==> config.mk <==
export PLATFORM = ihp-sg13g2
export DESIGN_NAME = ucode_sequencer
export DESIGN_NICKNAME = d
export VERILOG_FILES = /design/src/rtl/ucode_sequencer_pkg.sv /design/src/rtl/ucode_rom.sv /design/src/rtl/ucode_sequencer.sv
export SDC_FILE = /design/constraint.sdc
export NUM_CORES = 1
export LEC_CHECK = 0
export ABC_CLOCK_PERIOD_IN_PS = 1900
export BUFFER_PORTS_ARGS = -buffer_cell sg13g2_buf_2
export CAP_MARGIN = 15
export CORE_MARGIN = 20
export CORE_UTILIZATION = 45
export CTS_BUF_LIST = sg13g2_buf_8
export CTS_CLUSTER_DIAMETER = 200
export CTS_CLUSTER_SIZE = 6
export DETAILED_ROUTE_END_ITERATION = 8
export PLACE_DENSITY = 0.69
export SYNTH_ARGS = -nofsm -noshare
export SYNTH_HDL_FRONTEND = slang
export SYNTH_SLANG_ARGS = --single-unit
==> constraint.sdc <==
create_clock -name clk -period 1.9 [get_ports clk]
set_clock_uncertainty 0.15 [all_clocks]
set_input_delay 0.19 -clock clk [delete_from_list [all_inputs] [get_ports clk]]
set_output_delay 0.19 -clock clk [all_outputs]
set_load 0.005 [all_outputs]
==> src/rtl/ucode_sequencer_pkg.sv <==
`default_nettype none
// Shared encodings for the microcode sequencer: FSM states, ROM word layout,
// operand-selector codes and the macro-marker bit.
package ucode_sequencer_pkg;

  typedef enum logic [2:0] {
    ST_IDLE  = 3'd0,
    ST_PASS  = 3'd1,
    ST_ENTER = 3'd2,
    ST_RUN   = 3'd3,
    ST_EXIT  = 3'd4
  } state_t;

  localparam int OP_W  = 8;
  localparam int REG_W = 4;
  localparam int SEL_W = REG_W + 1;

  // ROM word layout, LSB first: last, write, rs2_sel, rs1_sel, rd_sel, op
  localparam int LAST_OFS  = 0;
  localparam int WRITE_OFS = 1;
  localparam int RS2_OFS   = 2;
  localparam int RS1_OFS   = RS2_OFS + SEL_W;
  localparam int RD_OFS    = RS1_OFS + SEL_W;
  localparam int OP_OFS    = RD_OFS + SEL_W;
  localparam int WORD_W    = OP_OFS + OP_W;

  localparam logic             SEL_LIT   = 1'b0;
  localparam logic             SEL_MACRO = 1'b1;
  localparam logic [SEL_W-1:0] SEL_M     = {SEL_MACRO, {REG_W{1'b0}}};

  localparam int MACRO_BIT = 7;

  typedef struct packed {
    logic             valid;
    logic [OP_W-1:0]  op;
    logic [REG_W-1:0] rd;
    logic [REG_W-1:0] rs1;
    logic [REG_W-1:0] rs2;
    logic             write;
    logic             last;
    logic             flag;
  } uop_out_t;

  function automatic logic [SEL_W-1:0] sel_lit(input logic [REG_W-1:0] idx);
    return {SEL_LIT, idx};
  endfunction

  function automatic logic [WORD_W-1:0] mk_word(
    input logic [OP_W-1:0]  op,
    input logic [SEL_W-1:0] rd,
    input logic [SEL_W-1:0] rs1,
    input logic [SEL_W-1:0] rs2,
    input logic             wr,
    input logic             last
  );
    logic [WORD_W-1:0] w;
    w = '0;
    w[OP_OFS +: OP_W]   = op;
    w[RD_OFS +: SEL_W]  = rd;
    w[RS1_OFS +: SEL_W] = rs1;
    w[RS2_OFS +: SEL_W] = rs2;
    w[WRITE_OFS]        = wr;
    w[LAST_OFS]         = last;
    return w;
  endfunction

  function automatic logic [REG_W-1:0] resolve_sel(
    input logic [SEL_W-1:0] sel,
    input logic [REG_W-1:0] macro_idx
  );
    return (sel[SEL_W-1] == SEL_MACRO) ? macro_idx : sel[REG_W-1:0];
  endfunction

endpackage
`default_nettype wire

==> src/rtl/ucode_rom.sv <==
`default_nettype none
// Combinational microcode store: 16-entry macro entry table plus the
// 2**UPC_W-word micro-op ROM.
module ucode_rom
  import ucode_sequencer_pkg::*;
#(
  parameter int UPC_W = 6
) (
  input  logic [3:0]        entry_idx_i,
  output logic [UPC_W-1:0]  entry_upc_o,
  input  logic [UPC_W-1:0]  upc_i,
  output logic [WORD_W-1:0] word_o
);

  // Unprogrammed words never terminate, so a stray entry trips the watchdog.
  localparam logic [WORD_W-1:0] FILL_WORD =
    mk_word(8'h7F, sel_lit(4'h0), sel_lit(4'h0), sel_lit(4'h0), 1'b0, 1'b0);

  always_comb begin
    entry_upc_o = '0;
    case (entry_idx_i)
      4'd1:    entry_upc_o = UPC_W'(4);
      4'd2:    entry_upc_o = UPC_W'(32);
      4'd3:    entry_upc_o = UPC_W'(62);
      4'd4:    entry_upc_o = UPC_W'(8);
      default: entry_upc_o = '0;
    endcase
  end

  always_comb begin
    word_o = FILL_WORD;
    case (upc_i)
      UPC_W'(0): word_o = mk_word(8'h40, SEL_M, SEL_M, SEL_M, 1'b1, 1'b1);
      UPC_W'(4): word_o = mk_word(8'h50, sel_lit(4'hE), SEL_M, sel_lit(4'h1), 1'b1, 1'b0);
      UPC_W'(5): word_o = mk_word(8'h51, sel_lit(4'hD), sel_lit(4'hE), SEL_M, 1'b0, 1'b0);
      UPC_W'(6): word_o = mk_word(8'h52, SEL_M, sel_lit(4'hD), sel_lit(4'hE), 1'b1, 1'b1);
      UPC_W'(8): word_o = mk_word(8'h60, sel_lit(4'h2), SEL_M, sel_lit(4'h3), 1'b1, 1'b0);
      UPC_W'(9): word_o = mk_word(8'h61, sel_lit(4'h4), sel_lit(4'hE), SEL_M, 1'b1, 1'b1);
      default:   word_o = FILL_WORD;
    endcase
  end

endmodule
`default_nettype wire

==> src/rtl/ucode_sequencer.sv <==
`default_nettype none
// Microcode sequencer: passes plain ops through with one cycle of latency and
// expands bit7-marked macros into ROM micro-op sequences on a ghost register file.
module ucode_sequencer
  import ucode_sequencer_pkg::*;
#(
  parameter int UPC_W    = 6,
  parameter int MAX_UOPS = 32
) (
  input  logic       clk,
  input  logic       rst,
  input  logic       instr_valid,
  output logic       instr_ready,
  input  logic [7:0] opcode,
  input  logic [3:0] macro_rd,
  input  logic [3:0] macro_rs1,
  input  logic [3:0] macro_rs2,
  input  logic       pipe_stall,
  output logic       uop_valid,
  output logic [7:0] uop_op,
  output logic [3:0] uop_rd,
  output logic [3:0] uop_rs1,
  output logic [3:0] uop_rs2,
  output logic       uop_write,
  output logic       ucode_flag,
  output logic       ucode_err
);

  localparam int              CNT_W     = $clog2(MAX_UOPS + 1);
  localparam logic [CNT_W-1:0] CNT_LIMIT = CNT_W'(MAX_UOPS);

  state_t            state_q, state_d;
  logic [UPC_W-1:0]  upc_q, upc_d;
  logic [CNT_W-1:0]  cnt_q, cnt_d, cnt_inc;
  logic              enter_q, enter_d;
  logic              err_q, err_d;
  logic [REG_W-1:0]  mrd_q, mrd_d, mrs1_q, mrs1_d, mrs2_q, mrs2_d;
  uop_out_t          out_q, out_d, rom_uop;
  logic [UPC_W-1:0]  rom_addr, entry_upc;
  logic [WORD_W-1:0] rom_word;

  assign instr_ready = ((state_q == ST_IDLE) || (state_q == ST_PASS)) && !pipe_stall;
  assign cnt_inc     = cnt_q + CNT_W'(1);
  // In RUN the output register is refilled with the word after the one on display.
  assign rom_addr    = (state_q == ST_RUN) ? upc_q + UPC_W'(1) : upc_q;

  ucode_rom #(.UPC_W(UPC_W)) u_rom (
    .entry_idx_i (opcode[3:0]),
    .entry_upc_o (entry_upc),
    .upc_i       (rom_addr),
    .word_o      (rom_word)
  );

  always_comb begin
    rom_uop       = '0;
    rom_uop.valid = 1'b1;
    rom_uop.op    = rom_word[OP_OFS +: OP_W];
    rom_uop.rd    = resolve_sel(rom_word[RD_OFS +: SEL_W], mrd_q);
    rom_uop.rs1   = resolve_sel(rom_word[RS1_OFS +: SEL_W], mrs1_q);
    rom_uop.rs2   = resolve_sel(rom_word[RS2_OFS +: SEL_W], mrs2_q);
    rom_uop.write = rom_word[WRITE_OFS];
    rom_uop.last  = rom_word[LAST_OFS];
    rom_uop.flag  = 1'b1;
  end

  always_comb begin
    state_d = state_q;
    upc_d   = upc_q;
    cnt_d   = cnt_q;
    enter_d = enter_q;
    err_d   = err_q;
    mrd_d   = mrd_q;
    mrs1_d  = mrs1_q;
    mrs2_d  = mrs2_q;
    out_d   = out_q;
    case (state_q)
      ST_IDLE, ST_PASS: begin
        if (!pipe_stall) begin
          out_d   = '0;
          state_d = ST_IDLE;
          if (instr_valid) begin
            if (opcode[MACRO_BIT]) begin
              state_d    = ST_ENTER;
              upc_d      = entry_upc;
              cnt_d      = '0;
              enter_d    = 1'b0;
              mrd_d      = macro_rd;
              mrs1_d     = macro_rs1;
              mrs2_d     = macro_rs2;
              out_d.flag = 1'b1;
            end else begin
              state_d     = ST_PASS;
              out_d.valid = 1'b1;
              out_d.op    = opcode;
              out_d.rd    = macro_rd;
              out_d.rs1   = macro_rs1;
              out_d.rs2   = macro_rs2;
              out_d.write = 1'b1;
            end
          end
        end
      end
      ST_ENTER: begin
        enter_d = 1'b1;
        if (enter_q) begin
          state_d = ST_RUN;
          out_d   = rom_uop;
        end
      end
      ST_RUN: begin
        if (!pipe_stall) begin
          upc_d = upc_q + UPC_W'(1);
          cnt_d = cnt_inc;
          if (out_q.last) begin
            state_d = ST_EXIT;
            out_d   = '0;
          end else if (cnt_inc == CNT_LIMIT) begin
            state_d = ST_EXIT;
            err_d   = 1'b1;
            out_d   = '0;
          end else begin
            out_d = rom_uop;
          end
        end
      end
      ST_EXIT: begin
        state_d = ST_IDLE;
        out_d   = '0;
      end
      default: begin
        state_d = ST_IDLE;
        out_d   = '0;
      end
    endcase
  end

  always_ff @(posedge clk or negedge rst) begin
    if (!rst) begin
      state_q <= ST_IDLE;
      upc_q   <= '0;
      cnt_q   <= '0;
      enter_q <= 1'b0;
      err_q   <= 1'b0;
      mrd_q   <= '0;
      mrs1_q  <= '0;
      mrs2_q  <= '0;
      out_q   <= '0;
    end else begin
      state_q <= state_d;
      upc_q   <= upc_d;
      cnt_q   <= cnt_d;
      enter_q <= enter_d;
      err_q   <= err_d;
      mrd_q   <= mrd_d;
      mrs1_q  <= mrs1_d;
      mrs2_q  <= mrs2_d;
      out_q   <= out_d;
    end
  end

  assign uop_valid  = out_q.valid;
  assign uop_op     = out_q.op;
  assign uop_rd     = out_q.rd;
  assign uop_rs1    = out_q.rs1;
  assign uop_rs2    = out_q.rs2;
  assign uop_write  = out_q.write;
  assign ucode_flag = out_q.flag;
  assign ucode_err  = err_q;

endmodule
`default_nettype wire

After elaboration in Yosys (flattened, before gate mapping) --
Cells that the tools add are included.
Word-level totals: register bits after elaboration 53, latch bits 0, RAM bits 0, memory bits (read-only) 0, output and inout bits 25, memories 0
Operators by class: add/subtract/negate cells 2, multipliers 0, divide/modulo/power cells 0, magnitude comparators 0, equal/unequal tests 19, shift operators 0, muxes and demuxes 38, bitwise gates (word level) 2, reductions and logical operators 14
Operator list (number):
- one-hot mux 23 bit (6 select lines) | 1
- 2-to-1 mux 24 bit | 5
- one-hot mux 24 bit (3 select lines) | 1
- 2-to-1 mux 6 bit | 9
- 2-to-1 mux 22 bit | 2
- one-hot mux 6 bit (2 select lines) | 2
- one-hot mux 6 bit (4 select lines) | 1
- == test 6 x 3 -> 1 bit, second input constant | 3
- AND reduction 4 bit | 4
- 2-to-1 mux 3 bit | 5
- adder 6 x 1 -> 6 bit, second input constant | 2
- == test 6 x 4 -> 1 bit, second input constant | 2
- 2-to-1 mux 4 bit | 3
- != test 2 bit, second input constant | 5
- one-hot mux 3 bit (3 select lines) | 1
- == test 4 x 2 -> 1 bit, second input constant | 2
- == test 3 x 2 -> 1 bit, second input constant | 2
- == test 6 bit, second input constant | 1
- logical NOT 6 bit | 1
- 2-to-1 mux 1 bit | 5
- AND reduction 5 bit | 1
- == test 4 x 1 -> 1 bit, second input constant | 1
- == test 4 x 3 -> 1 bit, second input constant | 1
- 2-to-1 mux 2 bit | 2
- other kinds (11) | 13

Depth between registers and ports, before layout --
Gate-level depths: netlist of run 1.
depth after elaboration 9, mapped depth 8, mapped depth without buffers 6

Modules after synthesis --
A second synthesis of run 1 with hierarchy kept.
Second synthesis, totals: cells, all modules 397, area total of the unflattened synthesis 6114.1 um2
By module, submodules not included:
- ucode_sequencer | times used 1, cells an instance 330, area each 5428.3 um2
- ucode_rom | times used 1, cells an instance 67, area each 685.8 um2

Worst setup path after synthesis of run 1 --
OpenSTA, ideal clock, no wires.
kind register to register, start reg state_q[0], end reg out_q (netlist bit uop_rs1[2]), arrival 1.048 ns, setup slack 0.580 ns, stages on the path, launching flop included 9, path buffers 2, cell sequence dfrbpq_1 > nand3b_1 > buf_4 > buf_8 > nand4_1 > nand4_1 > and3_1 > a221oi_1 > nand2_1
On the way: word-level cells in the longest chain between the ends 9
Ends and longest elaborated chain:
- start: declaration | RTL line ucode_sequencer.sv:32 | state_t state_q, state_d;
- start signal: assignment | RTL line ucode_sequencer.sv:149 | state_q <= state_d;
- == test 3 x 2 -> 1 bit | RTL line ucode_sequencer.sv:45, ucode_sequencer.sv:76
- 2-to-1 mux 6 bit | RTL line ucode_sequencer.sv:45 | assign rom_addr = (state_q == ST_RUN) ? upc_q + UPC_W'(1) : upc_q;
- == test 6 x 4 -> 1 bit (tied with other cells) | RTL line ucode_rom.sv:32 | case (upc_i)
- one-hot mux 23 bit (6 select lines) | RTL line ucode_rom.sv:32
- 2-to-1 mux 4 bit | RTL line ucode_sequencer_pkg.sv:71 | return (sel[SEL_W-1] == SEL_MACRO) ? macro_idx : sel[REG_W-1:0];
- 2-to-1 mux 24 bit | RTL line ucode_sequencer.sv:117 | end else if (cnt_inc == CNT_LIMIT) begin
- 2-to-1 mux 24 bit | RTL line ucode_sequencer.sv:114 | if (out_q.last) begin
- 2-to-1 mux 24 bit | RTL line ucode_sequencer.sv:111 | if (!pipe_stall) begin
- one-hot mux 24 bit (3 select lines) | RTL line ucode_sequencer.sv:76 | case (state_q)
- end signal: assignment | RTL line ucode_sequencer.sv:157 | out_q <= out_d;
- end: declaration | RTL line ucode_sequencer.sv:38 | uop_out_t out_q, out_d, rom_uop;
Several ways; a longest one is shown, not always the timed one. The select of a mux whose other input is x is not followed. A chain may end at the register's enable or synchronous reset.

Final worst setup path of run 1 --
start reg state_q[0], end reg out_q (netlist bit uop_op[1])
On the way: word-level cells in the longest chain between the ends 8
Ends and longest elaborated chain (RTL line):
- == test 3 x 2 -> 1 bit | ucode_sequencer.sv:45, ucode_sequencer.sv:76
- 2-to-1 mux 6 bit | ucode_sequencer.sv:45
- == test 6 x 4 -> 1 bit (tied with other cells) | ucode_rom.sv:32
- one-hot mux 23 bit (6 select lines) | ucode_rom.sv:32
- 2-to-1 mux 24 bit | ucode_sequencer.sv:117
- 2-to-1 mux 24 bit | ucode_sequencer.sv:114
- 2-to-1 mux 24 bit | ucode_sequencer.sv:111
- one-hot mux 24 bit (3 select lines) | ucode_sequencer.sv:76
Several ways; a longest one is shown, not always the timed one. The select of a mux whose other input is x is not followed.

==> results.cfg, run 1 <==
[outcome]
status = finished, final reports clean

[detailed_routing]
drcViolationCount = 0
drtAntennaViolNets = 0
routed_wire_length_per_instance_um = 27.43
drt_wl_total_um = 11850
detailroute.via_count = 2923
via_per_inst = 6.766
drtIter0Drc = 150
drt_pass1_iterations = 4

[synthesis]
yosys_warnings = 1
synth_most_common_cell = dfrbpq_1
syn_inst = 374
yosys-top-cells-area = dfrbpq_1 45%, o21ai_1 6.8%, a21oi_1 6.1%
ys_dominant_reg_cell = dfrbpq_1
unique_cell_type_count_in_the_yosys_netlist = 33
synth_seq_cells = 52
post_synth_instance_area_mm2 = 0.005625
synth_top_cell_by_area = dfrbpq_1
post_synth_most_frequent_cells = 52 x dfrbpq_1, 42 x o21ai_1, 38 x a21oi_1
syn_area_per_cell_um2 = 15.04
postSynthNetCount = 398
synth-seq-area-share_pct = 45.30
post_synth_top_area_share_pct = 45.30

[finish]
finalCoreUtilization_pct = 52.80
design.final.nets = 454
syn_to_final_growth_pct = 10.65
post_route_cells_drive_above_1_share_pct = 15.05
number_of_antenna_diodes = 0

[grt]
antenna_found_initial = 0
grt_pass1_vias = 3004
global_route.usage.total_pct = 7.088
grt_first_pass_wirelength_um = 19120
grt_max_degree = 9
global_route.overflow_total = 0

[setup_path]
critical_path.cell_chain = nand3b_1 -> buf_4 -> buf_2 -> o21ai_1 -> and2_2 -> a21o_2 -> nand3_1 -> a22oi_1
worst-path-max-fanout = 8
crit_start = state_q[0]$_DFFE_PN0P_
critical_path.n_buffers_inverters = 2
highest_delay_cell_along_the_critical_path = dfrbpq_1
timing.rr.start = state_q[0]$_DFFE_PN0P_
startpoint_type = flip-flop
cp_top_family = simple AND/OR/NAND/NOR gates
timing.critical_path.required_ns = 1.78
cp-end-kind = flip-flop
crit_path_max_incr_delay_ns = 0.26
cp.arrival_ns = 1.51
timing.setup.critical_path_class = flip-flop to flip-flop

[power_and_ir_drop]
power.ir.vdd_worst_mv = 5.416
power.total_mw = 4.878
pwr_density_cell_mw_per_mm2 = 783.8
p_leak_nw = 378.7

[sta]
max_freq_mhz = 614.3
max_slew_margin_pct = 86.98
max_fanout_violation_count = 0
finalSetupTns_ns = 0
maxSlewViolCount = 0
fin_crit_sh_pct = 85.68
worstMarginPinSlew_ns = 0.3264
grt_setup_unrepaired = no
final_hold_viol_count = 0
finalHoldWorstSlack_ns = 0.06623
setup-violations-final = 0
fin_crit_ns = 1.628

[run]
cap_viol_max_count = 0

[cts]
clock_tree.buffer_depth = 2
clock_sink_count = 52
worst_skew_pair.late_latency_ns = 0.17
post_cts_resized = 0
clock_tree_from_tritoncts = done
ctsHtreeMaxLevel = 3
clock_root_buffer = buf_8
cts_buffers = 9
clk_transition_reported_paths_ns = 0.03

[placement]
gp_congestion = 0.5397
numPortBuffers = 47
place.detailed.hpwl_um = 9456

[floorplan]
io_pins = 49
floorplan.initialDensity_pct = 47.72
floorplan.die.width_um = 151.8
die-height_um = 151.8
std_cell_rows = 28
design.die.area_mm2 = 0.02304
design.core.area_mm2 = 0.01179
n_taps = 0

[min_path]
hold_path_startpoint = macro_rs1[2]
min_path_type = input port to flip-flop
==> placed cells by master (no fill, tap or decap), drive strengths merged, types with 6 or more instances in the layout <==
cell type   n
nand2b      6
inv        28
nor2       20
mux2       15
and2        6
and3       10
nand3      17
a22oi      16
o21ai      42
dfrbpq     52
nor2b      11
nor3       12
nand2      24
or2         6
a21o       11
a21oi      39
buf        94
==> report_power, final <==
group / internal, mW / switching [mW]
sequential: 2.16 / 0.233
clock: 0.355 / 0.268
combinational: 0.758 / 1.10
==> registers in the layout (all words and copies together) (netlist names) <==
name / count
uop_rs1: 4
mrs2_q: 4
out_q: 1
uop_write: 1
upc_q: 6
enter_q: 1
mrs1_q: 4
mrd_q: 4
uop_rs2: 4
ucode_err: 1
uop_valid: 1
uop_op: 7
uop_rd: 4
state_q: 3
ucode_flag: 1
cnt_q: 6
==> kinds of logic after synthesis <==
| logic type | after synthesis | synth area share, % |
|---|---|---|
| simple gates | 128 | 20.87 |
| flops | 52 | 45.30 |
| compound gates | 113 | 20.06 |
| xor+xnor | 1 | 0.2581 |
| buf+inv | 64 | 8.549 |
| other cells | 1 | 0.1290 |
| mux | 15 | 4.839 |
==> cell type report <==
type | count | area, um^2
tie | 1 | 7.258
multi-input combinational | 257 | 2589
clock buffer | 9 | 212.3
inverter | 24 | 130.6
timing repair buffer | 85 | 714.9
fill | 682 | 5563
clock inverter | 4 | 21.77
sequential | 52 | 2547
==> worst paths after layout <==
check                                         end  slack [ns]  depth (start not counted)
setup / recovery            uop_op[1]$_DFFE_PN0P_        0.27                          8
hold / removal              mrs1_q[2]$_DFFE_PN0P_        0.07                          2
setup reg to reg            uop_op[1]$_DFFE_PN0P_        0.27                          8
hold reg to reg             uop_op[6]$_DFFE_PN0P_        0.13                          2
max in group asynchronous   uop_op[2]$_DFFE_PN0P_        1.00                          3
min in group asynchronous  uop_rs1[1]$_DFFE_PN0P_        0.13                          1
==> stage by stage <==
step	instance area, um^2	worst slack [ns]	std cells
2_1_floorplan	5625	0.5802	374
3_3_place_gp	5968	0.2744	417
3_5_place_dp	5968	0.1693	417
4_1_cts	6202	0.1553	430
5_1_grt	6223	0.1593	432
6_report	6223	0.2721	432
==> worst register-to-register path: stages, from the launching register on <==
cell and delay, ns:
dfrbpq_1 0.26, nand3b_1 0.13, buf_4 0.11, buf_2 0.10, o21ai_1 0.15, and2_2 0.17
a21o_2 0.10, nand3_1 0.17, a22oi_1 0.14
==> per-layer routing <==
layer,wire length (um),GRT usage (%)
Metal4,586,0.1180
Metal2,5603,16.48
Metal5,5,0
Metal3,5653,12.23
==> what timing repair did <==
action	CTS	global route
endpoints found under the hold margin	0	0
setup buffers	0	2
hold buffers	0	0
endpoints found under the setup margin	0	2
Power figures use the tool's default switching activity.
==> run 2, diff against run 1 <==
- ABC_CLOCK_PERIOD_IN_PS: 1900 -> 1600
- SETUP_SLACK_MARGIN: not set -> 0.15
- clock period: 1.9 -> 1.6 ns (I/O delays scaled with it)
==> run 2 against run 1 <==
Against the previous run: global-route usage about the same; cell count up 10%; via count up 5.6%; worst setup slack worse by 0.13 ns; count of clock-buffer cells in the layout unchanged; wire length up 4.1%; critical path type unchanged; critical endpoint unchanged.
==> results.cfg, run 2 (synthesis gave the netlist of run 1 again) <==
[setup_path]
critical_path.n_buffers_inverters = 2
highest_delay_cell_along_the_critical_path = dfrbpq_2
startpoint_type = flip-flop
timing.critical_path.required_ns = 1.49
cp.arrival_ns = 1.35
cp_top_family = simple AND/OR/NAND/NOR gates
critical_path.cell_chain = nand4_1 -> buf_1 -> o21ai_1 -> and2_2 -> a21o_2 -> nand3_1 -> buf_4 -> a22oi_1
crit_cells = 8
cp-end-kind = flip-flop
r2r_cells = 8
timing.setup.critical_path_class = flip-flop to flip-flop
reg2reg_slack_ns = 0.14
worst-path-max-fanout = 8
crit_path_max_incr_delay_ns = 0.23

[grt]
grt_max_degree = 9
global_route.usage.total_pct = 7.049
grt_first_pass_wirelength_um = 18880
antenna_found_initial = 0
global_route.overflow_total = 0
grt_pass1_vias = 3081

[sta]
fin_crit_sh_pct = 91.00
worstMarginPinSlew_ns = 0.2359
max_slew_margin_pct = 90.59
finalSetupTns_ns = 0
worst_slack_ns = 0.1440
max_freq_mhz = 686.8
final_hold_viol_count = 0
fin_crit_ns = 1.456
finalHoldWorstSlack_ns = 0.03380
maxSlewViolCount = 0
max_fanout_violation_count = 0
setup-violations-final = 0
grt_setup_unrepaired = yes

[floorplan]
floorplan.initialDensity_pct = 47.72
design.die.area_mm2 = 0.02304
die-height_um = 151.8
std_cell_rows = 28
io_pins = 49
design.core.area_mm2 = 0.01179
n_taps = 0
floorplan.die.width_um = 151.8

[placement]
post_place_setup_slack_ns = 0.02772
gp_congestion = 0.5198
place.detailed.hpwl_um = 9393
instance_area_after_placement_mm2 = 0.006093
numPortBuffers = 47

[cts]
clock_tree.buffer_depth = 2
ctsHtreeMaxLevel = 3
cts_hold_repair.buffers = 0
clock_sink_count = 52
worst_skew_pair.late_latency_ns = 0.17
cts_buffers = 9
clock_root_buffer = buf_8
clk_transition_reported_paths_ns = 0.03
clock_tree_from_tritoncts = done

[finish]
mostFrequentLayoutCell = buf_2
number_of_antenna_diodes = 0
mostFrequentLayoutCells = 64 x buf_2, 58 x buf_1, 47 x dfrbpq_1
design.final.nets = 499
fill_cell_total_of_the_finished_layout = 646
layout.cell_area.non_filler_mm2 = 0.006699
syn_to_final_growth_pct = 19.10
post_route_cells_drive_above_1_share_pct = 21.17
largest_register_ffs = 7

[min_path]
min_path_type = input port to flip-flop
cell_depth_of_the_worst_min_delay_path = 2

[run]
cap_viol_max_count = 0

[detailed_routing]
routed_wire_length_per_instance_um = 25.86
drt_wl_total_um = 12340
detailroute.via_count = 3087
drcViolationCount = 0
via_per_inst = 6.472
drtAntennaViolNets = 0
drtIter0Drc = 204
drt_pass1_iterations = 4

[outcome]
status = finished, final reports clean

[power_and_ir_drop]
pwr_density_cell_mw_per_mm2 = 922.9
power.ir.vdd_worst_mv = 12.57
power.total_mw = 6.182
p_leak_nw = 357.0
[run 2: changes by cell type in the layout (fill, tap and decap cells not counted), moves of 2 or more]
cell,before,now
nor2_1,20,18
buf_4,1,6
dfrbpq_1,52,47
a21oi_1,38,34
buf_1,34,58
dfrbpq_2,0,5
buf_8,9,11
nor2_2,0,2
a21oi_2,1,5
buf_2,50,64
[run 2: path summary, 6_finish.rpt]
check | startpoint | end
setup / recovery | upc_q[0]$_DFFE_PN0P_ | uop_op[1]$_DFFE_PN0P_
hold reg to reg | enter_q$_DFFE_PN0P_ | enter_q$_DFFE_PN0P_
max in group asynchronous | rst | uop_op[2]$_DFFE_PN0P_
setup reg to reg | upc_q[0]$_DFFE_PN0P_ | uop_op[1]$_DFFE_PN0P_
min in group asynchronous | rst | uop_rs1[1]$_DFFE_PN0P_
hold / removal | macro_rs1[2] | mrs1_q[2]$_DFFE_PN0P_
[run 2: repair_timing]
action	CTS	global route
setup endpoints to repair	21	37
setup buffers	10	23
resized for setup	3	27
pin swaps	4	20
[run 2: cell type report]
type	count	area (um^2)	share of cell area [%]
timing repair buffer	130	1136	16.96
clock buffer	9	212.3	3.169
multi-input combinational	257	2635	39.33
clock inverter	4	21.77	0.3250
sequential	52	2556	38.16
inverter	24	130.6	1.950
tie	1	7.258	0.1083
[run 2: routing by layer]
layer	GRT usage, %	vias up	wire length [um]	part of all wire (%)
Metal1	-	1548	-	-
Metal4	0.2556	2	719	5.8
Metal2	16.20	1420	5902	48
Metal5	0	-	18	0.15
Metal3	12.20	117	5696	46
[run 2: stage by stage]
step | instances | util (%)
6_report | 477 | 56.84
5_1_grt | 477 | 56.84
4_1_cts | 454 | 54.57
3_5_place_dp | 431 | 51.69
3_3_place_gp | 431 | 51.69
2_1_floorplan | 374 | -
[run 2: worst register-to-register path, stage delays in order (launching register included)]
cell      delay (ns)
dfrbpq_2        0.23
nand4_1         0.17
buf_1           0.13
o21ai_1         0.14
and2_2          0.15
a21o_2          0.09
nand3_1         0.09
buf_4           0.10
a22oi_1         0.07
[run 2: where the power goes]
group	internal [mW]	switching, mW	total [mW]
Clock	0.422	0.319	0.741
Combinational	1.15	1.44	2.60
Sequential	2.58	0.264	2.84
Total	4.15	2.03	6.18
==> run 3, diff against run 2 <==
- ABC_AREA: not set -> 1
- ABC_CLOCK_PERIOD_IN_PS: 1600 -> 1500
- PLACE_DENSITY: 0.69 -> 0.7
- SLEW_MARGIN: not set -> 40
- clock period: 1.6 -> 1.5 ns (I/O delays scaled with it)
==> run 3 against run 2 <==
Against the previous run: the run now ends with negative setup slack unresolved; count of clock-buffer cells in the layout unchanged; sequential cell count unchanged; non-clock buffer count grew 17; via count is 9.7% lower; worst setup slack worse by 0.31 ns.
==> results.cfg, run 3 <==
[floorplan]
design.core.area_mm2 = 0.01078
die-height_um = 146.2
io_pins = 49
design.die.area_mm2 = 0.02137
floorplan.die.width_um = 146.2
n_taps = 0
std_cell_rows = 27
floorplan.initialDensity_pct = 47.09

[grt]
global_route.usage.total_pct = 7.126
global_route.overflow_total = 0
antenna_found_initial = 0
grt_first_pass_wirelength_um = 17290
grt_max_degree = 9
grt_pass1_vias = 2764

[cts]
worst_skew_pair.late_latency_ns = 0.18
cts_buffers = 9
clock_tree.buffer_depth = 2
clock_tree_from_tritoncts = done
ctsHtreeMaxLevel = 3
clock_sink_count = 52
clock_root_buffer = buf_8
clk_transition_reported_paths_ns = 0.03

[detailed_routing]
drcViolationCount = 0
detailroute.via_count = 2788
drtAntennaViolNets = 0
drtIter0Drc = 137
drt_wl_total_um = 11270
routed_wire_length_per_instance_um = 23.08
drt_pass1_iterations = 4
via_per_inst = 5.713

[setup_path]
startpoint_type = flip-flop
timing.setup.critical_path_class = flip-flop to flip-flop
cp_top_family = simple AND/OR/NAND/NOR gates
timing.critical_path.required_ns = 1.40
crit_path_max_incr_delay_ns = 0.19
critical_path.cell_chain = inv_4 -> nand3_1 -> buf_2 -> xnor2_1 -> buf_1 -> nor2b_1 -> nand3_1 -> buf_2 -> o21ai_1 -> nor2_1 -> a21oi_1
highest_delay_cell_along_the_critical_path = dfrbpq_2
worst-path-max-fanout = 5
critical_path.n_buffers_inverters = 4
cp-end-kind = flip-flop
cp.arrival_ns = 1.57

[placement]
numPortBuffers = 47
place.detailed.hpwl_um = 8460
placed_cells_incl_taps = 441
gp_congestion = 0.5201

[sta]
max_fanout_violation_count = 0
worst_slack_ns = -0.1670
final_hold_viol_count = 0
setup-violations-final = 20
fin_crit_ns = 1.667
fin_crit_sh_pct = 111.1
worstMarginPinSlew_ns = 0.2262
max_slew_margin_pct = 90.98
grt_setup_unrepaired = yes
maxSlewViolCount = 0
max_freq_mhz = 599.9

[power_and_ir_drop]
p_leak_nw = 302.5
pwr_density_cell_mw_per_mm2 = 892.4
power.ir.vdd_worst_mv = 11.66
power.total_mw = 5.858

[min_path]
min_path_type = input port to flip-flop

[finish]
number_of_antenna_diodes = 0
largest_register_ffs = 7
finalCoreUtilization_pct = 60.91
design.final.nets = 507
finalNonFillerCells = 488
syn_to_final_growth_pct = 29.35
post_route_cells_drive_above_1_share_pct = 27.46
mostFrequentLayoutCell = buf_1
mostFrequentLayoutCells = 72 x buf_1, 63 x buf_2, 46 x dfrbpq_1

[outcome]
violations = negative setup slack
status = finished, violations left

[run]
cap_viol_max_count = 0

[synthesis]
post_synth_instance_area_mm2 = 0.005075
syn_inst = 353
yosys-top-cells-area = dfrbpq_1 50%, nand2_1 8.0%, nor2_1 6.4%
post_synth_top_area_share_pct = 50.20
synth_seq_cells = 52
yosys_warnings = 1
postSynthNetCount = 377
unique_cell_type_count_in_the_yosys_netlist = 30
post_synth_most_frequent_cells = 56 x nand2_1, 52 x dfrbpq_1, 45 x nor2_1
synth_most_common_cell = nand2_1
synth-seq-area-share_pct = 50.20
synth_top_cell_by_area = dfrbpq_1
ys_dominant_reg_cell = dfrbpq_1
syn_area_per_cell_um2 = 14.38
-- run 3: cell types whose count changed after synthesis, sizes merged, moves of 8 or more --
cell	change
o21ai	-29
nor2	+28
buf	-12
a21oi	-11
a21o	-9
nand3	+10
and3	-8
nand2	+36
inv	+17
-- run 3: cell families after synthesis --
kind of cell              after synthesis  synth area share (%)
AOI/OAI and AO/OA                      60                 11.64
xor gates and xnor gates                1                0.2861
buffers and inverters                  69                 8.725
DFF                                    52                 50.20
muxes                                   8                 2.861
other                                   1                0.1430
and+or+nand+nor                       162                 26.14
-- run 3: worst reg2reg max path, stage delays in order (launching register included) --
cell and delay [ns]:
dfrbpq_2 0.19, inv_4 0.02, nand3_1 0.13, buf_2 0.14, xnor2_1 0.12, buf_1 0.10, nor2b_1 0.12, nand3_1 0.12
buf_2 0.11, o21ai_1 0.18, nor2_1 0.08, a21oi_1 0.07
-- run 3: power by group --
part | switching [mW] | internal (mW)
logic | 1.16 | 0.994
clock network | 0.349 | 0.456
registers | 0.221 | 2.68
total | 1.73 | 4.13
-- run 3: worst paths after layout --
path / start / end / slack [ns] / cells past startpoint
max in group asynchronous: rst / cnt_q[4]$_DFFE_PN0P_ / 0.65 / 3
min in group asynchronous: rst / mrs1_q[0]$_DFFE_PN0P_ / 0.07 / 1
setup / recovery: state_q[2]$_DFFE_PN0P_ / uop_rs1[0]$_DFFE_PN0P_ / -0.17 / 11
hold reg to reg: ucode_err$_DFFE_PN0P_ / ucode_err$_DFFE_PN0P_ / 0.14 / 1
setup reg to reg: state_q[2]$_DFFE_PN0P_ / uop_rs1[0]$_DFFE_PN0P_ / -0.17 / 11
hold / removal: macro_rs2[2] / mrs2_q[2]$_DFFE_PN0P_ / 0.01 / 3
-- run 3: timing repair --
item,4_1_cts,5_1_grt
resized for setup,17,25
gates cloned,0,0
setup buffers,9,21
setup endpoints to repair,31,36
pin swaps,10,18
hold buffers,1,0
endpoints found under the hold margin,1,0
-- run 3: metal layers --
metal   vias up  track usage, %  wire (um)
Metal1     1449               -          -
Metal5        -               0          3
Metal2     1250           18.19       5932
Metal4        2          0.3233        491
Metal3       87           10.92       4837
-- run 3: final cells by class --
class | count | area, um^2
clock buffers | 9 | 212.3
clock inverters | 7 | 38.10
fillers | 592 | 4213
inverters | 41 | 243.1
multi-input cells | 231 | 2190
flip-flops and latches | 52 | 2558
tie cells | 1 | 7.258
repair buffers | 147 | 1315
-- run 3: per-stage QoR --
step | TNS (ns) | hold WS, ns | setup slack [ns] | instance area (um^2)
2_1_floorplan | 0 | 0.09701 | 0.02803 | 5106
3_5_place_dp | -1.729 | 0.1290 | -0.1410 | 5904
4_1_cts | -1.511 | 0.001094 | -0.1020 | 6305
5_1_grt | -4.790 | 0.003236 | -0.2874 | 6565
3_3_place_gp | -0.9665 | 0.1272 | -0.08893 | 5904
6_report | -2.661 | 0.009666 | -0.1670 | 6565
